$ cat src/rtl/audio_pkg.sv
// Shared audio-path definitions: default sample width, channel codes and the
// I2S receiver state encoding.
package audio_pkg;

   localparam int unsigned SAMPLE_WIDTH_DEFAULT = 16;

   localparam logic CH_LEFT  = 1'b0;
   localparam logic CH_RIGHT = 1'b1;

   typedef enum logic [1:0] {
      IDLE,
      SHIFT,
      WAIT
   } i2s_rx_state_t;

endpackage

$ cat src/rtl/i2s_rx_if.sv
// PCM word stream from the I2S receiver to the visualiser front end.
//   sample_out    : received sample, two's complement, MSB-first on the wire
//   channel_out   : 0 = left, 1 = right
//   valid_out     : sample_out/channel_out hold a word
//   ready_in      : consumer takes the word when valid_out & ready_in
//   overrun_out   : sticky, a completed word was dropped (output full)
//   short_err_out : sticky, a slot ended before a full word was captured
interface i2s_rx_if
   import audio_pkg::*;
#(
   parameter int unsigned SAMPLE_WIDTH = SAMPLE_WIDTH_DEFAULT
);

   logic [SAMPLE_WIDTH-1:0] sample_out;
   logic                    channel_out;
   logic                    valid_out;
   logic                    ready_in;
   logic                    overrun_out;
   logic                    short_err_out;

   modport master (
      output sample_out,
      output channel_out,
      output valid_out,
      output overrun_out,
      output short_err_out,
      input  ready_in
   );

   modport slave (
      input  sample_out,
      input  channel_out,
      input  valid_out,
      input  overrun_out,
      input  short_err_out,
      output ready_in
   );

endinterface

$ cat src/rtl/sync_edge_det.sv
// Multi-flop synchroniser for one asynchronous input plus a rising-edge strobe.
//   clk    : destination clock
//   rst    : synchronous, active-high reset
//   din    : asynchronous input
//   sync   : synchronised level (registered, SYNC_STAGES flops deep, min 2)
//   rise_c : one-cycle strobe, sync high and previous sync low
module sync_edge_det #(
   parameter int unsigned SYNC_STAGES = 2
) (
   input  logic clk,
   input  logic rst,
   input  logic din,
   output logic sync,
   output logic rise_c
);

   logic [SYNC_STAGES-1:0] stages;
   logic                   prev;

   // Synchroniser chain and one-cycle history of its output
   always_ff @(posedge clk) begin
      if (rst) begin
         stages <= '0;
         prev   <= 1'b0;
      end else begin
         stages <= {stages[SYNC_STAGES-2:0], din};
         prev   <= stages[SYNC_STAGES-1];
      end
   end

   assign sync   = stages[SYNC_STAGES-1];
   assign rise_c = sync & ~prev;

endmodule

$ cat src/rtl/i2s_rx.sv
// I2S receiver: samples lrclk/sdata on synchronised bclk rising edges,
// deserialises one MSB-first word per slot and presents it on a valid/ready
// port, flagging dropped words (overrun) and truncated slots (short_err).
//   clk_in   : system clock, sole clock of the block
//   rst      : synchronous, active-high reset
//   bclk_in  : I2S bit clock (asynchronous, at most clk_in/4)
//   lrclk_in : word select, 0 = left, 1 = right
//   sdata_in : serial data
//   bus      : PCM word output port (i2s_rx_if master)
module i2s_rx
   import audio_pkg::*;
#(
   parameter int unsigned SAMPLE_WIDTH = SAMPLE_WIDTH_DEFAULT,
   parameter int unsigned SYNC_STAGES  = 2
) (
   input  logic     clk_in,
   input  logic     rst,
   input  logic     bclk_in,
   input  logic     lrclk_in,
   input  logic     sdata_in,
   i2s_rx_if.master bus
);

   localparam int unsigned     CNT_W = (SAMPLE_WIDTH > 1) ? $clog2(SAMPLE_WIDTH) : 1;
   localparam logic [CNT_W-1:0] LAST = CNT_W'(SAMPLE_WIDTH - 1);

   logic bclk_sync_unused, lr_rise_unused, sd_rise_unused;
   logic bclk_rise_c, lr_s, d_s, lr_edge_c, complete_c;

   i2s_rx_state_t           state_q, state_nxt;
   logic                    ch_q, ch_nxt;
   logic [CNT_W-1:0]        count_q, count_nxt;
   logic [SAMPLE_WIDTH-2:0] shift_q, shift_nxt;
   logic                    lr_prev_q, lr_prev_nxt;
   logic [SAMPLE_WIDTH-1:0] sample_q, sample_nxt, word_c;
   logic                    channel_q, channel_nxt;
   logic                    valid_q, valid_nxt;
   logic                    overrun_q, overrun_nxt;
   logic                    short_err_q, short_err_nxt;

   // Equal-depth synchronisers keep lrclk and sdata aligned with the bclk strobe
   sync_edge_det #(.SYNC_STAGES(SYNC_STAGES)) u_bclk (
      .clk(clk_in), .rst(rst), .din(bclk_in), .sync(bclk_sync_unused), .rise_c(bclk_rise_c));
   sync_edge_det #(.SYNC_STAGES(SYNC_STAGES)) u_lrclk (
      .clk(clk_in), .rst(rst), .din(lrclk_in), .sync(lr_s), .rise_c(lr_rise_unused));
   sync_edge_det #(.SYNC_STAGES(SYNC_STAGES)) u_sdata (
      .clk(clk_in), .rst(rst), .din(sdata_in), .sync(d_s), .rise_c(sd_rise_unused));

   assign lr_edge_c = lr_s ^ lr_prev_q;
   assign word_c    = {shift_q, d_s};

   // State and datapath registers
   always_ff @(posedge clk_in) begin
      if (rst) begin
         state_q     <= IDLE;
         ch_q        <= CH_LEFT;
         count_q     <= '0;
         shift_q     <= '0;
         lr_prev_q   <= 1'b0;
         sample_q    <= '0;
         channel_q   <= CH_LEFT;
         valid_q     <= 1'b0;
         overrun_q   <= 1'b0;
         short_err_q <= 1'b0;
      end else begin
         state_q     <= state_nxt;
         ch_q        <= ch_nxt;
         count_q     <= count_nxt;
         shift_q     <= shift_nxt;
         lr_prev_q   <= lr_prev_nxt;
         sample_q    <= sample_nxt;
         channel_q   <= channel_nxt;
         valid_q     <= valid_nxt;
         overrun_q   <= overrun_nxt;
         short_err_q <= short_err_nxt;
      end
   end

   // Slot tracking on bclk rises, then output register / handshake update
   always_comb begin
      state_nxt     = state_q;
      ch_nxt        = ch_q;
      count_nxt     = count_q;
      shift_nxt     = shift_q;
      lr_prev_nxt   = lr_prev_q;
      sample_nxt    = sample_q;
      channel_nxt   = channel_q;
      valid_nxt     = valid_q;
      overrun_nxt   = overrun_q;
      short_err_nxt = short_err_q;
      complete_c    = 1'b0;

      if (bclk_rise_c) begin
         lr_prev_nxt = lr_s;
         // The bit sampled alongside an lrclk edge belongs to the previous slot
         if (lr_edge_c) begin
            ch_nxt    = lr_s ? CH_RIGHT : CH_LEFT;
            count_nxt = '0;
            state_nxt = SHIFT;
            if (state_q == SHIFT) begin
               short_err_nxt = 1'b1;
            end
         end else if (state_q == SHIFT) begin
            shift_nxt = word_c[SAMPLE_WIDTH-2:0];
            if (count_q == LAST) begin
               complete_c = 1'b1;
               state_nxt  = WAIT;
            end else begin
               count_nxt = count_q + CNT_W'(1);
            end
         end
      end

      // A word completing during a handshake replaces the accepted one
      if (complete_c) begin
         if (!valid_q || bus.ready_in) begin
            sample_nxt  = word_c;
            channel_nxt = ch_q;
            valid_nxt   = 1'b1;
         end else begin
            overrun_nxt = 1'b1;
         end
      end else if (valid_q && bus.ready_in) begin
         valid_nxt = 1'b0;
      end
   end

   assign bus.sample_out    = sample_q;
   assign bus.channel_out   = channel_q;
   assign bus.valid_out     = valid_q;
   assign bus.overrun_out   = overrun_q;
   assign bus.short_err_out = short_err_q;

endmodule

$ cat src/flat_wrapper.sv
// flat-port wrapper written by rule: the top's interface ports become plain ports
module i2s_rx_flat import audio_pkg::*;
#(
   parameter int unsigned SAMPLE_WIDTH = SAMPLE_WIDTH_DEFAULT,
   parameter int unsigned SYNC_STAGES  = 2
)
  (clk_in, rst, bclk_in, lrclk_in, sdata_in, bus_sample_out, bus_channel_out, bus_valid_out, bus_overrun_out, bus_short_err_out, bus_ready_in);
  i2s_rx_if #(.SAMPLE_WIDTH(SAMPLE_WIDTH)) bus_i ();
  input  logic clk_in;
  input  logic rst;
  input  logic bclk_in;
  input  logic lrclk_in;
  input  logic sdata_in;
  output wire logic [$bits(bus_i.sample_out)-1:0] bus_sample_out;
  output wire logic [$bits(bus_i.channel_out)-1:0] bus_channel_out;
  output wire logic [$bits(bus_i.valid_out)-1:0] bus_valid_out;
  output wire logic [$bits(bus_i.overrun_out)-1:0] bus_overrun_out;
  output wire logic [$bits(bus_i.short_err_out)-1:0] bus_short_err_out;
  input wire logic [$bits(bus_i.ready_in)-1:0] bus_ready_in;
  assign bus_sample_out = bus_i.sample_out;
  assign bus_channel_out = bus_i.channel_out;
  assign bus_valid_out = bus_i.valid_out;
  assign bus_overrun_out = bus_i.overrun_out;
  assign bus_short_err_out = bus_i.short_err_out;
  assign bus_i.ready_in = bus_ready_in;
  i2s_rx #(.SAMPLE_WIDTH(SAMPLE_WIDTH), .SYNC_STAGES(SYNC_STAGES)) u_core (.clk_in(clk_in), .rst(rst), .bclk_in(bclk_in), .lrclk_in(lrclk_in), .sdata_in(sdata_in), .bus(bus_i));
endmodule
$ cat config.mk
export PLATFORM = ihp-sg13g2
export DESIGN_NAME = i2s_rx_flat
export DESIGN_NICKNAME = d
export VERILOG_FILES = /design/src/rtl/audio_pkg.sv /design/src/rtl/i2s_rx_if.sv /design/src/rtl/sync_edge_det.sv /design/src/rtl/i2s_rx.sv /design/src/flat_wrapper.sv
export SDC_FILE = /design/constraint.sdc
export NUM_CORES = 1
export LEC_CHECK = 0
export BUFFER_PORTS_ARGS = -buffer_cell sg13g2_buf_4
export CAP_MARGIN = 10
export CORE_MARGIN = 17
export CORE_UTILIZATION = 45
export DETAILED_ROUTE_END_ITERATION = 12
export MAX_ROUTING_LAYER = Metal4
export PLACE_DENSITY = 0.71
export SYNTH_ARGS = -nofsm -noshare
export SYNTH_HDL_FRONTEND = slang
export SYNTH_SLANG_ARGS = --single-unit
$ cat constraint.sdc
create_clock -name clk_in -period 1.3 [get_ports clk_in]
set_clock_uncertainty 0.1 [all_clocks]
set_input_delay 0.13 -clock clk_in [delete_from_list [all_inputs] [get_ports clk_in]]
set_output_delay 0.13 -clock clk_in [all_outputs]
set_load 0.02 [all_outputs]
# Word-level counts from Yosys, hierarchy flattened

Index checks and enable logic that the tools add are counted.
W data, S select, Z words.

$add $sub $neg: 1
Equal/unequal tests: 4
Multiplexer cells: 14
Bitwise operators: 5
Reductions and logical operators: 14

Operator list:

| kind                  | number |
|---|---|
| $mux W4               | 3 |
| $reduce_and A3 Y1     | 4 |
| $mux W1               | 8 |
| $reduce_and A2 Y1     | 4 |
| $mux W2               | 3 |
| $reduce_bool A2 Y1    | 3 |
| $add A4 B1 Y4 const B | 1 |
| $eq A4 B4 Y1 const B  | 1 |
| $not A1 Y1            | 3 |
| $eq A2 B1 Y1 const B  | 1 |
| $ne A2 B1 Y1 const B  | 1 |
| $ne A2 B2 Y1 const B  | 1 |
| $and A1 B1 Y1         | 1 |
| $logic_and A1 B1 Y1   | 1 |
| $logic_not A1 Y1      | 1 |
| $logic_or A1 B1 Y1    | 1 |
| $xor A1 B1 Y1         | 1 |

Bits in registers: 50
Bits of input ports: 6
Output and inout port bits: 20
Word-level logic and storage cells: 52

# Logic depth before layout (Yosys ltp)

Gate-level depths: netlist (run 1).

Depth in word-level cells: 7
Depth in mapped cells: 8
Depth with buffers taken out: 5

# Modules after synthesis

Synthesis (run 1) repeated with hierarchy kept, for this count alone.

Cells, all modules: 225
Area, all modules: 4113.2 um2

Modules (own cells, without submodules):

| module        | times used | cells an instance | area each (um2) | seq. area each (um2) |
|---|---|---|---|---|
| i2s_rx        | 1          | 201               | 3519.9          | 2106.5 |
| sync_edge_det | 3          | 8                 | 197.8           | 147.0 |

# Worst setup path after synthesis (run 1)

No wires, ideal clock.

Path type: register to register
Start point: reg u_core.lr_prev_q
End point: reg u_core.sample_q[10] (netlist: u_core.bus.sample_out[10])
Setup time: 0.124 ns
Arrival time: 1.052 ns
Required time: 1.076 ns
Path slack: 0.024 ns
Cell stages (with the launch flop): 9
Buffers on the path: 3
Clock period less this slack: 1.276 ns
Cells stage by stage: dfrbpq_1 xnor2_1 and3_1 buf_2 nand3_1 buf_4 buf_8 mux2_1 nor2b_1

Word-level cells in the longest chain between the ends: 4

RTL lines:

| element                     | line         | RTL |
|---|---|---|
| start: declaration          | i2s_rx.sv:34 | `logic lr_prev_q, lr_prev_nxt;` |
| start signal: assignment    | i2s_rx.sv:70 | `lr_prev_q <= lr_prev_nxt;` |
| $xor A1 B1 Y1               | i2s_rx.sv:49 | `assign lr_edge_c = lr_s ^ lr_prev_q;` |
| $mux W1                     | i2s_rx.sv:96 | `if (lr_edge_c) begin` |
| $mux W1                     | i2s_rx.sv:93 | `if (bclk_rise_c) begin` |
| $reduce_and A2 Y1 (no line) | --           |  |
| end signal: assignment      | i2s_rx.sv:71 | `sample_q <= sample_nxt;` |
| end: declaration            | i2s_rx.sv:35 | `logic [SAMPLE_WIDTH-1:0] sample_q, sample_nxt, word_c;` |

No other way between the ends.
A chain may end at the register's enable or synchronous reset.

# Worst setup path in the final report (run 1)

Start point: reg u_core.u_lrclk.stages[1]
End point: reg u_core.sample_q[12] (netlist: u_core.bus.sample_out[12])

Word-level cells in the longest chain between the ends: 4

RTL lines:

| element                     | line                | RTL |
|---|---|---|
| start: declaration          | sync_edge_det.sv:17 | `logic [SYNC_STAGES-1:0] stages;` |
| start signal: assignment    | sync_edge_det.sv:26 | `stages <= {stages[SYNC_STAGES-2:0], din};` |
| $xor A1 B1 Y1               | i2s_rx.sv:49        |  |
| $mux W1                     | i2s_rx.sv:96        |  |
| $mux W1                     | i2s_rx.sv:93        |  |
| $reduce_and A2 Y1 (no line) | --                  |  |

No other way between the ends.

==> flow_summary_export.csv, run 1 <==
group,metric,value,unit
floorplan,start_util,0.466,
timing,slew_viol_final,0,
floorplan,die_h,127,µm
clock_network,cts.path.max_buffers,2,
placement,io_buffer_count,25,
routing,drt_first_pass_iters,4,
synth,ys_warn_count,1,
synth,synth_area_leaders,"dfrbpq_1 (62%), nand2_1 (7.6%), mux2_1 (7.4%), nor2b_1 (6.0%), a21oi_1 (5.1%)",
pwr,ir_drop,6.90,mV
timing,fmax,814,MHz
synth,synth_top_cell_by_area,"dfrbpq_1",
critical_path,worstPathArrival,1.23,ns
pwr,p_clk_frac,0.213,
pwr,pwr-share-seq,0.761,
timing,slew_headroom,0.939,
hold_path,hold_path_class,"in2reg",
clock_network,cts_sinks,50,
clock_network,clock_latency,0.22,ns
placement,placedCellCount,286,
clock_network,clk_pin_slew,0.05,ns
synth,ys_ff_latch,50,
synth,syn_avg_cell_area,19.3,µm²
floorplan,coreArea,8450,µm²
pwr,p_switching,359,µW
synth,synthSimpleGateAreaFrac,0.185,
synth,synthTopCellsByCount,"dfrbpq_1 (50), nand2_1 (41), nor2b_1 (26), a21oi_1 (22), mux2_1 (16)",
floorplan,rows,24,
finish,area_delta_synth_final,26.7,%
routing,route.metal3.wl,2350,µm
routing,viasPerCell,4.91,
pwr,p_comb_frac,0.026,
timing,fin_ws,0.0717,ns
synth,yosysMostFrequentCell,"dfrbpq_1",
finish,fin_cells,309,
finish,num_antenna_cells,0,
floorplan,dieWidth,127,µm
synth,synth_xor_area_frac,0.00738,
critical_path,critPathMaxFanout,4,
clock_network,cts_tree,"done",
clock_network,htreeDepth,3,
floorplan,ios,26,
timing,finalHoldViolations,0,
routing,wl_metal2,3030,µm
synth,synth-seq-area-share,0.623,
routing,totalWireLength,5590,µm
finish,nets,311,
status,status,"finished, final reports clean",
timing,grt_setup_unrepaired,"false",
placement,hpwlAfterDp,4330,µm
critical_path,setup.worst_path.class,"reg2reg",
global_routing,grt_pass1_wl,9170,µm
placement,pre_cts_slack,0.0307,ns
synth,syn_area,3930,µm²
routing,wl_metal4,212,µm
synth,synth_cells,204,
global_routing,antenna_found_initial,0,
timing,tns,0,ns
floorplan,taps,0,
timing,whs,0.0738,ns
synth,yosys.area.top_type_share,0.623,
synth,yosysUniqueCellTypes,27,
clock_network,root_buffer,"buf_4",
pwr,p_leak,239,nW
pwr,power_density,550,nW/µm²
pwr,internal_power,2.38,mW
timing,setup_viol_count_final,0,
timing,period_minus_slack,1.23,ns
timing,fanout_violations,0,
critical_path,crit_path_end_kind,"flop",
run,drv_cap,0,
synth,synth_comb_area_leader,"simple AND/OR/NAND/NOR gates",
routing,ant_nets,0,
pwr,switching_share,0.131,
timing,period_share,0.945,
global_routing,grt_usage,0.0718,
critical_path,crit_path_start_kind,"flop",
synth,synth_compound_gate_area_share,0.0770,
routing,drc,0,
routing,wl_per_cell,18.1,µm
global_routing,grt_pass1_vias,1622,
global_routing,grt_max_degree,9,
synth,synth_ff_type,"dfrbpq_1",
floorplan,dieArea,16300,µm²
finish,drive_gt1_frac,0.136,
synth,yosys-mux-area-fraction,0.0738,
routing,drtIter0Drc,71,
timing,worst_pin_slew,0.153,ns
routing,num_vias,1517,
critical_path,required,1.30,ns
global_routing,grt_overflow_total,0,
clock_network,cts_buffers,9,
placement,place.gp.congestion,0.574,
worst max-delay path: stages, from the launching register on:
cell	delay [ns]
dfrbpq_2	0.21
xnor2_1	0.12
and3_1	0.16
nand3_1	0.08
buf_4	0.10
buf_2	0.10
mux2_1	0.14
nor2b_1	0.10
through the flow:
stage | total power [mW] | area (µm²) | util
floorplan | 2.16 | 4290 | -
global placement | 2.17 | 4690 | 0.555
detailed placement | 2.18 | 4690 | 0.555
CTS | 2.77 | 4920 | 0.582
global route | 2.84 | 4980 | 0.590
finish | 2.74 | 4980 | 0.590
power groups by stage:
stage	Clock [mW]	Sequential (mW)	Combinational (mW)
finish	0.583	2.09	0.0716
global route	0.672	2.08	0.0815
CTS	0.613	2.09	0.0680
detailed placement	0	2.12	0.0603
global placement	0	2.11	0.0597
floorplan	0	2.11	0.0423
registers in the layout (all words and copies together) (netlist names), 2 cells and up:
| register | flops |
|---|---|
| u_core.shift_q | 15 |
| u_core.count_q | 4 |
| u_core.u_lrclk.stages | 2 |
| u_core.bus.sample_out | 16 |
| u_core.u_sdata.stages | 2 |
| u_core.u_bclk.stages | 2 |
| u_core.state_q | 2 |
path summary, 6_finish.rpt:
check	slack, ns	startpoint	cells past startpoint	end
max	0.07	u_core.u_lrclk.stages[1]$_SDFF_PP0_	7	u_core.bus.sample_out[12]$_SDFFE_PP0P_
min	0.07	bus_ready_in	3	u_core.bus.valid_out$_SDFFE_PP0P_
max reg2reg	0.07	u_core.u_lrclk.stages[1]$_SDFF_PP0_	7	u_core.bus.sample_out[12]$_SDFFE_PP0P_
min reg2reg	0.16	u_core.u_lrclk.stages[0]$_SDFF_PP0_	1	u_core.u_lrclk.stages[1]$_SDFF_PP0_
final cells by class:
| type | count | area, µm² |
|---|---|---|
| timing repair buffer | 52 | 630 |
| inverter | 4 | 21.8 |
| clock inverter | 6 | 32.7 |
| fill | 461 | 3470 |
| sequential | 50 | 2450 |
| tie | 50 | 363 |
| multi-input combinational | 138 | 1350 |
| clock buffer | 9 | 131 |
what timing repair did:
item                       CTS  global route
setup buffers                0             4
hold endpoints to repair     7             0
hold buffers                 4             0
setup endpoints to repair    0            22
resized for setup            0             6
cell families (layout without fill, tap and decap cells):
group	Yosys count	in the layout
xor+xnor	2	2
mux	16	16
flops	50	50
simple gates	88	88
other cells	1	50
buf+inv	15	71
compound gates	32	32
metal layers:
metal | vias up | part of all wire | track usage
Metal1 | 867 | - | -
Metal2 | 612 | 0.54 | 0.131
Metal3 | 38 | 0.42 | 0.0805
Metal4 | 0 | 0.038 | 0.00117
Metal5 | - | 0 | -
layout by cell type (no fill, tap or decap):
cell	instances
dfrbpq_1	49
buf_2	2
mux2_1	16
nand3b_1	1
nor3_1	2
nand3_1	1
xor2_1	1
or2_1	2
nor2_1	6
and2_1	1
a21oi_1	22
nand2_1	41
nand2b_1	4
a21o_1	3
xnor2_1	1
buf_8	1
nor4_1	1
nand4_1	1
nor2b_1	25
inv_1	10
and3_1	1
buf_1	18
tiehi	50
buf_4	36
a22oi_1	1
dfrbpq_2	1
dlygate4sd3_1	4
nor2b_2	2
o21ai_1	6
Note: power is estimated with default switching activity, not from simulation.
==> run 2: changes to the inputs <==
--- a/config.mk
+++ b/config.mk
@@ -5,13 +5,14 @@
 export SDC_FILE = /design/constraint.sdc
 export NUM_CORES = 1
 export LEC_CHECK = 0
+export ABC_AREA = 1
 export BUFFER_PORTS_ARGS = -buffer_cell sg13g2_buf_4
 export CAP_MARGIN = 10
 export CORE_MARGIN = 17
 export CORE_UTILIZATION = 45
 export DETAILED_ROUTE_END_ITERATION = 12
 export MAX_ROUTING_LAYER = Metal4
-export PLACE_DENSITY = 0.71
+export PLACE_DENSITY = 0.7
 export SYNTH_ARGS = -nofsm -noshare
 export SYNTH_HDL_FRONTEND = slang
 export SYNTH_SLANG_ARGS = --single-unit
==> flow_summary_export.csv, run 2 <==
group,metric,value,unit
timing,fanout_violations,0,
run,drv_cap,0,
placement,place.gp.congestion,0.574,
clock_network,cts_sinks,50,
clock_network,root_buffer,"buf_4",
timing,period_share,0.905,
critical_path,critical_path_depth,9,
synth,ys_warn_count,1,
global_routing,grt_max_degree,9,
hold_path,min_path_cells,4,
critical_path,r2r_cells,9,
placement,io_buffer_count,25,
synth,synth-seq-area-share,0.592,
placement,pre_cts_slack,0.0239,ns
critical_path,crit_top_cell,"nor2_2",
clock_network,cts_tree,"done",
pwr,ir_drop,7.63,mV
floorplan,coreArea,8670,µm²
finish,final_cell_mix,"dfrbpq_1 (50), tiehi (50), buf_4 (36), inv_1 (32), nand2_1 (26)",
finish,area_delta_synth_final,24.9,%
timing,finalHoldViolations,0,
synth,synth_top_cell_by_area,"dfrbpq_1",
status,status,"finished, final reports clean",
pwr,p_total,2.77,mW
timing,period_minus_slack,1.18,ns
global_routing,grt_pass1_vias,1813,
clock_network,clk_pin_slew,0.05,ns
floorplan,start_util,0.477,
timing,whs,0.0827,ns
routing,highest_layer,"Metal4",
pwr,p_leak,244,nW
synth,yosysMostFrequentCell,"dfrbpq_1",
critical_path,critPathTopFamily,"simple AND/OR/NAND/NOR gates",
placement,hpwlAfterDp,4550,µm
routing,ant_nets,0,
critical_path,rrSetupSlack,0.12,ns
placement,placedCellCount,326,
finish,nFillCells,469,
pwr,power_density,536,nW/µm²
finish,num_antenna_cells,0,
global_routing,grt_pass1_wl,10300,µm
synth,synth_area_leaders,"dfrbpq_1 (59%), a21oi_1 (5.5%), nor2b_1 (5.0%), nand2_1 (4.7%), nand4_1 (4.5%)",
floorplan,die_h,130,µm
timing,grt_setup_unrepaired,"false",
finish,nets,347,
critical_path,crit_start,"u_core.u_bclk.stages[1]$_SDFF_PP0_",
floorplan,dieWidth,130,µm
synth,ys_ff_latch,50,
synth,yosysUniqueCellTypes,22,
clock_network,cts_buffers,9,
critical_path,crit_path_start_kind,"flop",
timing,worst_pin_slew,0.217,ns
clock_network,clock_latency,0.23,ns
global_routing,antenna_found_initial,0,
synth,synthTopCellsByCount,"dfrbpq_1 (50), nand2_1 (27), inv_1 (26), a21oi_1 (25), nor2b_1 (23)",
timing,slew_viol_final,0,
synth,synth_cells,240,
timing,fmax,850,MHz
critical_path,path_buf_inv,3,
critical_path,reg2reg_from,"u_core.u_bclk.stages[1]$_SDFF_PP0_",
synth,synth_ff_type,"dfrbpq_1",
routing,drt_first_pass_iters,4,
critical_path,setup.worst_path.class,"reg2reg",
timing,tns,0,ns
timing,slew_headroom,0.913,
routing,wl_metal2,3200,µm
finish,drive_gt1_frac,0.165,
synth,syn_avg_cell_area,17.2,µm²
global_routing,grt_overflow_total,0,
routing,drc,0,
timing,setup_viol_count_final,0,
critical_path,crit_end,"u_core.bus.sample_out[10]$_SDFFE_PP0P_",
critical_path,r2r_end,"u_core.bus.sample_out[10]$_SDFFE_PP0P_",
critical_path,crit_path_end_kind,"flop",
critical_path,worstPathArrival,1.19,ns
finish,multi_input_area,1400,µm²
floorplan,taps,0,
critical_path,cp_slowest_stage_delay,0.18,ns
timing,fin_ws,0.123,ns
routing,viasPerCell,5.00,
routing,route.metal3.wl,2640,µm
critical_path,required,1.31,ns
critical_path,cp_cell_sequence,"inv_1 -> nor2_2 -> nand2_2 -> nor2_2 -> nand3_1 -> buf_1 -> buf_2 -> nand2b_2 -> nor2b_1",
floorplan,dieArea,16900,µm²
global_routing,grt_usage,0.0743,
hold_path,hold_path_class,"in2reg",
routing,wl_metal4,176,µm
synth,yosys.area.top_type_share,0.592,
floorplan,rows,24,
finish,regArea,2450,µm²
finish,largest_reg_flops,16,
finish,fin_cells,345,
critical_path,critPathMaxFanout,7,
synth,syn_area,4140,µm²
routing,totalWireLength,6020,µm
clock_network,htreeDepth,3,
routing,num_vias,1725,
critical_path,slowest_stage,"dfrbpq_1",
clock_network,cts.path.max_buffers,2,
floorplan,ios,26,
routing,wl_per_cell,17.5,µm
routing,drtIter0Drc,86,
## run 2: changes by cell type after synthesis, moves of 5 or more
cell,delta
nand2b_2,+9
nand2b_1,+5
inv_1,+22
o21ai_1,+14
mux2_1,-16
nand2_1,-14
nand4_1,+16
## run 2: through the flow
step	instance area, µm²	util
after detailed placement	4920	0.568
after floorplan	4490	-
after global routing	5170	0.596
final	5170	0.596
after CTS	5130	0.593
after global placement	4920	0.568
## run 2: kinds of logic after synthesis
logic type / Yosys count / synth area share
flip-flops: 50 / 0.592
buffers and inverters: 40 / 0.0680
AND/OR/NAND/NOR: 102 / 0.232
XOR/XNOR: 2 / 0.00702
other: 1 / 0.00176
AO/OA/AOI/OAI: 45 / 0.0987
## run 2: layout make-up
| cell class | instances | area share |
|---|---|---|
| clock buffer | 9 | 0.0253 |
| clock inverter | 6 | 0.00632 |
| timing repair buffer | 55 | 0.125 |
| inverter | 26 | 0.0274 |
| sequential | 50 | 0.474 |
| tie | 50 | 0.0702 |
| multi-input combinational | 149 | 0.271 |
## run 2: repair_timing
| action | CTS | global route |
|---|---|---|
| gates resized for setup | 0 | 8 |
| hold buffers | 3 | 0 |
| endpoints found under the hold margin | 3 | 0 |
| setup endpoints to repair | 0 | 27 |
| setup buffers | 0 | 2 |
## run 2: layer usage
layer / vias to the layer above / track usage
Metal1: 976 / -
Metal2: 726 / 0.136
Metal3: 23 / 0.0818
Metal4: 0 / 0.00220
Metal5: - / -
## run 2: worst min path at each step
stage                                   startpoint                                  end  slack, ns
2_1_floorplan                                  rst       u_core.count_q[0]$_SDFFE_PP0P_       0.08
3_3_place_gp   u_core.u_lrclk.stages[0]$_SDFF_PP0_  u_core.u_lrclk.stages[1]$_SDFF_PP0_       0.15
3_5_place_dp    u_core.u_bclk.stages[0]$_SDFF_PP0_   u_core.u_bclk.stages[1]$_SDFF_PP0_       0.16
4_1_cts                                        rst       u_core.shift_q[0]$_SDFFE_PP0P_       0.07
5_1_grt                                        rst             u_core.ch_q$_SDFFE_PP0P_       0.08
6_report                                       rst       u_core.shift_q[0]$_SDFFE_PP0P_       0.08
## run 2: power by group
part	switching (mW)	internal, mW
Combinational	0.0486	0.0314
Clock	0.328	0.269
Sequential	0.00397	2.09
## run 2: worst register-to-register path, stage by stage, from the launching register on
cell and delay [ns]:
dfrbpq_1 0.18, inv_1 0.05, nor2_2 0.09, nand2_2 0.08, nor2_2 0.09, nand3_1 0.09, buf_1 0.11, buf_2 0.14
nand2b_2 0.04, nor2b_1 0.09
==> run 3: changes to the inputs <==
--- a/config.mk
+++ b/config.mk
@@ -6,13 +6,13 @@
 export NUM_CORES = 1
 export LEC_CHECK = 0
 export ABC_AREA = 1
-export BUFFER_PORTS_ARGS = -buffer_cell sg13g2_buf_4
 export CAP_MARGIN = 10
 export CORE_MARGIN = 17
 export CORE_UTILIZATION = 45
 export DETAILED_ROUTE_END_ITERATION = 12
+export DONT_BUFFER_PORTS = 1
 export MAX_ROUTING_LAYER = Metal4
-export PLACE_DENSITY = 0.7
+export PLACE_DENSITY = 0.67
 export SYNTH_ARGS = -nofsm -noshare
 export SYNTH_HDL_FRONTEND = slang
 export SYNTH_SLANG_ARGS = --single-unit
==> flow_summary_export.csv, run 3 (synthesis gave the netlist of run 2 again) <==
group,metric,value,unit
status,status,"finished, final reports clean",
critical_path,cp_cell_sequence,"inv_1 -> nor2_2 -> nand2_2 -> nor2_2 -> buf_2 -> buf_1 -> nand4_1 -> nand2_1 -> nor2b_1",
critical_path,cp_slowest_stage_delay,0.18,ns
timing,finalHoldViolations,0,
floorplan,ios,26,
global_routing,grt_pass1_wl,9940,µm
routing,drtIter0Drc,56,
floorplan,dieArea,16900,µm²
timing,period_minus_slack,1.17,ns
clock_network,htreeDepth,3,
critical_path,crit_path_end_kind,"flop",
global_routing,grt_usage,0.0722,
timing,fanout_violations,0,
critical_path,setup.worst_path.class,"reg2reg",
routing,num_vias,1629,
timing,worst_pin_slew,0.180,ns
finish,largest_reg_flops,16,
clock_network,cts_tree,"done",
critical_path,required,1.32,ns
finish,drive_gt1_frac,0.103,
critical_path,critPathTopFamily,"simple AND/OR/NAND/NOR gates",
floorplan,dieWidth,130,µm
pwr,p_comb_frac,0.026,
global_routing,antenna_found_initial,0,
finish,area_delta_synth_final,16.0,%
pwr,p_leak,260,nW
timing,fmax,851,MHz
routing,drt_first_pass_iters,4,
finish,final_cell_mix,"dfrbpq_1 (50), tiehi (50), inv_1 (32), nand2_1 (26), a21oi_1 (25)",
pwr,pwr-share-seq,0.756,
finish,num_antenna_cells,0,
pwr,p_switching,384,µW
hold_path,hold_path_class,"in2reg",
clock_network,cts_sinks,50,
routing,viasPerCell,5.11,
finish,final_util,0.554,
critical_path,crit_path_start_kind,"flop",
floorplan,coreArea,8670,µm²
clock_network,clk_pin_slew,0.05,ns
clock_network,root_buffer,"buf_4",
floorplan,rows,24,
routing,drc,0,
global_routing,grt_max_degree,14,
placement,hpwlAfterDp,4370,µm
global_routing,grt_pass1_vias,1707,
floorplan,start_util,0.477,
routing,totalWireLength,5910,µm
clock_network,clock_latency,0.23,ns
pwr,internal_power,2.38,mW
timing,slew_headroom,0.928,
timing,tns,0,ns
pwr,power_density,576,nW/µm²
placement,io_buffer_count,0,
critical_path,path_buf_inv,3,
timing,grt_setup_unrepaired,"false",
pwr,switching_share,0.139,
clock_network,cts.path.max_buffers,2,
critical_path,critPathMaxFanout,7,
routing,ant_nets,0,
routing,wl_per_cell,18.5,µm
placement,place.gp.congestion,0.571,
critical_path,worstPathArrival,1.19,ns
pwr,p_clk_frac,0.217,
critical_path,crit_top_cell,"nor2_2",
run,drv_cap,0,
critical_path,slowest_stage,"dfrbpq_1",
timing,setup_viol_count_final,0,
clock_network,cts_buffers,9,
placement,pre_cts_slack,0.0393,ns
finish,nets,321,
pwr,ir_drop,3.47,mV
floorplan,die_h,130,µm
timing,slew_viol_final,0,
timing,period_share,0.903,
timing,fin_ws,0.126,ns
timing,whs,0.00712,ns
global_routing,grt_overflow_total,0,
floorplan,taps,0,
[run 3: cell type report]
class	instances	area (µm²)
fillers	485	3870
multi-input cells	149	1400
repair buffers	29	279
tie cells	50	363
clock buffers	9	131
inverters	26	142
flip-flops and latches	50	2450
clock inverters	6	32.7
[run 3: final timing paths]
check	start	end	slack, ns	cells past startpoint
setup / recovery	u_core.u_bclk.stages[1]$_SDFF_PP0_	u_core.bus.sample_out[7]$_SDFFE_PP0P_	0.13	9
hold / removal	rst	u_core.shift_q[6]$_SDFFE_PP0P_	0.007	3
setup reg to reg	u_core.u_bclk.stages[1]$_SDFF_PP0_	u_core.bus.sample_out[7]$_SDFFE_PP0P_	0.13	9
hold reg to reg	u_core.u_sdata.stages[0]$_SDFF_PP0_	u_core.u_sdata.stages[1]$_SDFF_PP0_	0.16	1
[run 3: power by group through the flow]
stage               sequential (mW)  clock (mW)  combinational, mW
floorplan                      2.12           0             0.0485
global placement               2.12           0             0.0575
detailed placement             2.12           0             0.0579
CTS                            2.09       0.627             0.0691
global route                   2.09       0.682             0.0830
finish                         2.09       0.601             0.0722
[run 3: repair_timing]
action | in CTS | in global routing
endpoints found under the setup margin | 0 | 15
setup buffers | 0 | 1
endpoints found under the hold margin | 13 | 0
resized for setup | 0 | 6
hold buffers | 4 | 0
[run 3: worst min-delay path, stage by stage]
cell,delay [ns]
inv_1,0.08
o21ai_1,0.06
a21oi_1,0.03
[run 3: per-stage QoR]
| stage | total power, mW | area [µm²] | std cells |
|---|---|---|---|
| global placement | 2.18 | 4520 | 297 |
| global route | 2.85 | 4800 | 319 |
| floorplan | 2.17 | 4490 | 289 |
| CTS | 2.79 | 4750 | 316 |
| detailed placement | 2.18 | 4520 | 297 |
| finish | 2.77 | 4800 | 319 |
[run 3: routing by layer]
| layer | global-route usage | wire length (µm) |
|---|---|---|
| Metal3 | 0.0832 | 2690 |
| Metal4 | 0 | 76 |
| Metal2 | 0.130 | 3150 |
| Metal5 | - | 0 |
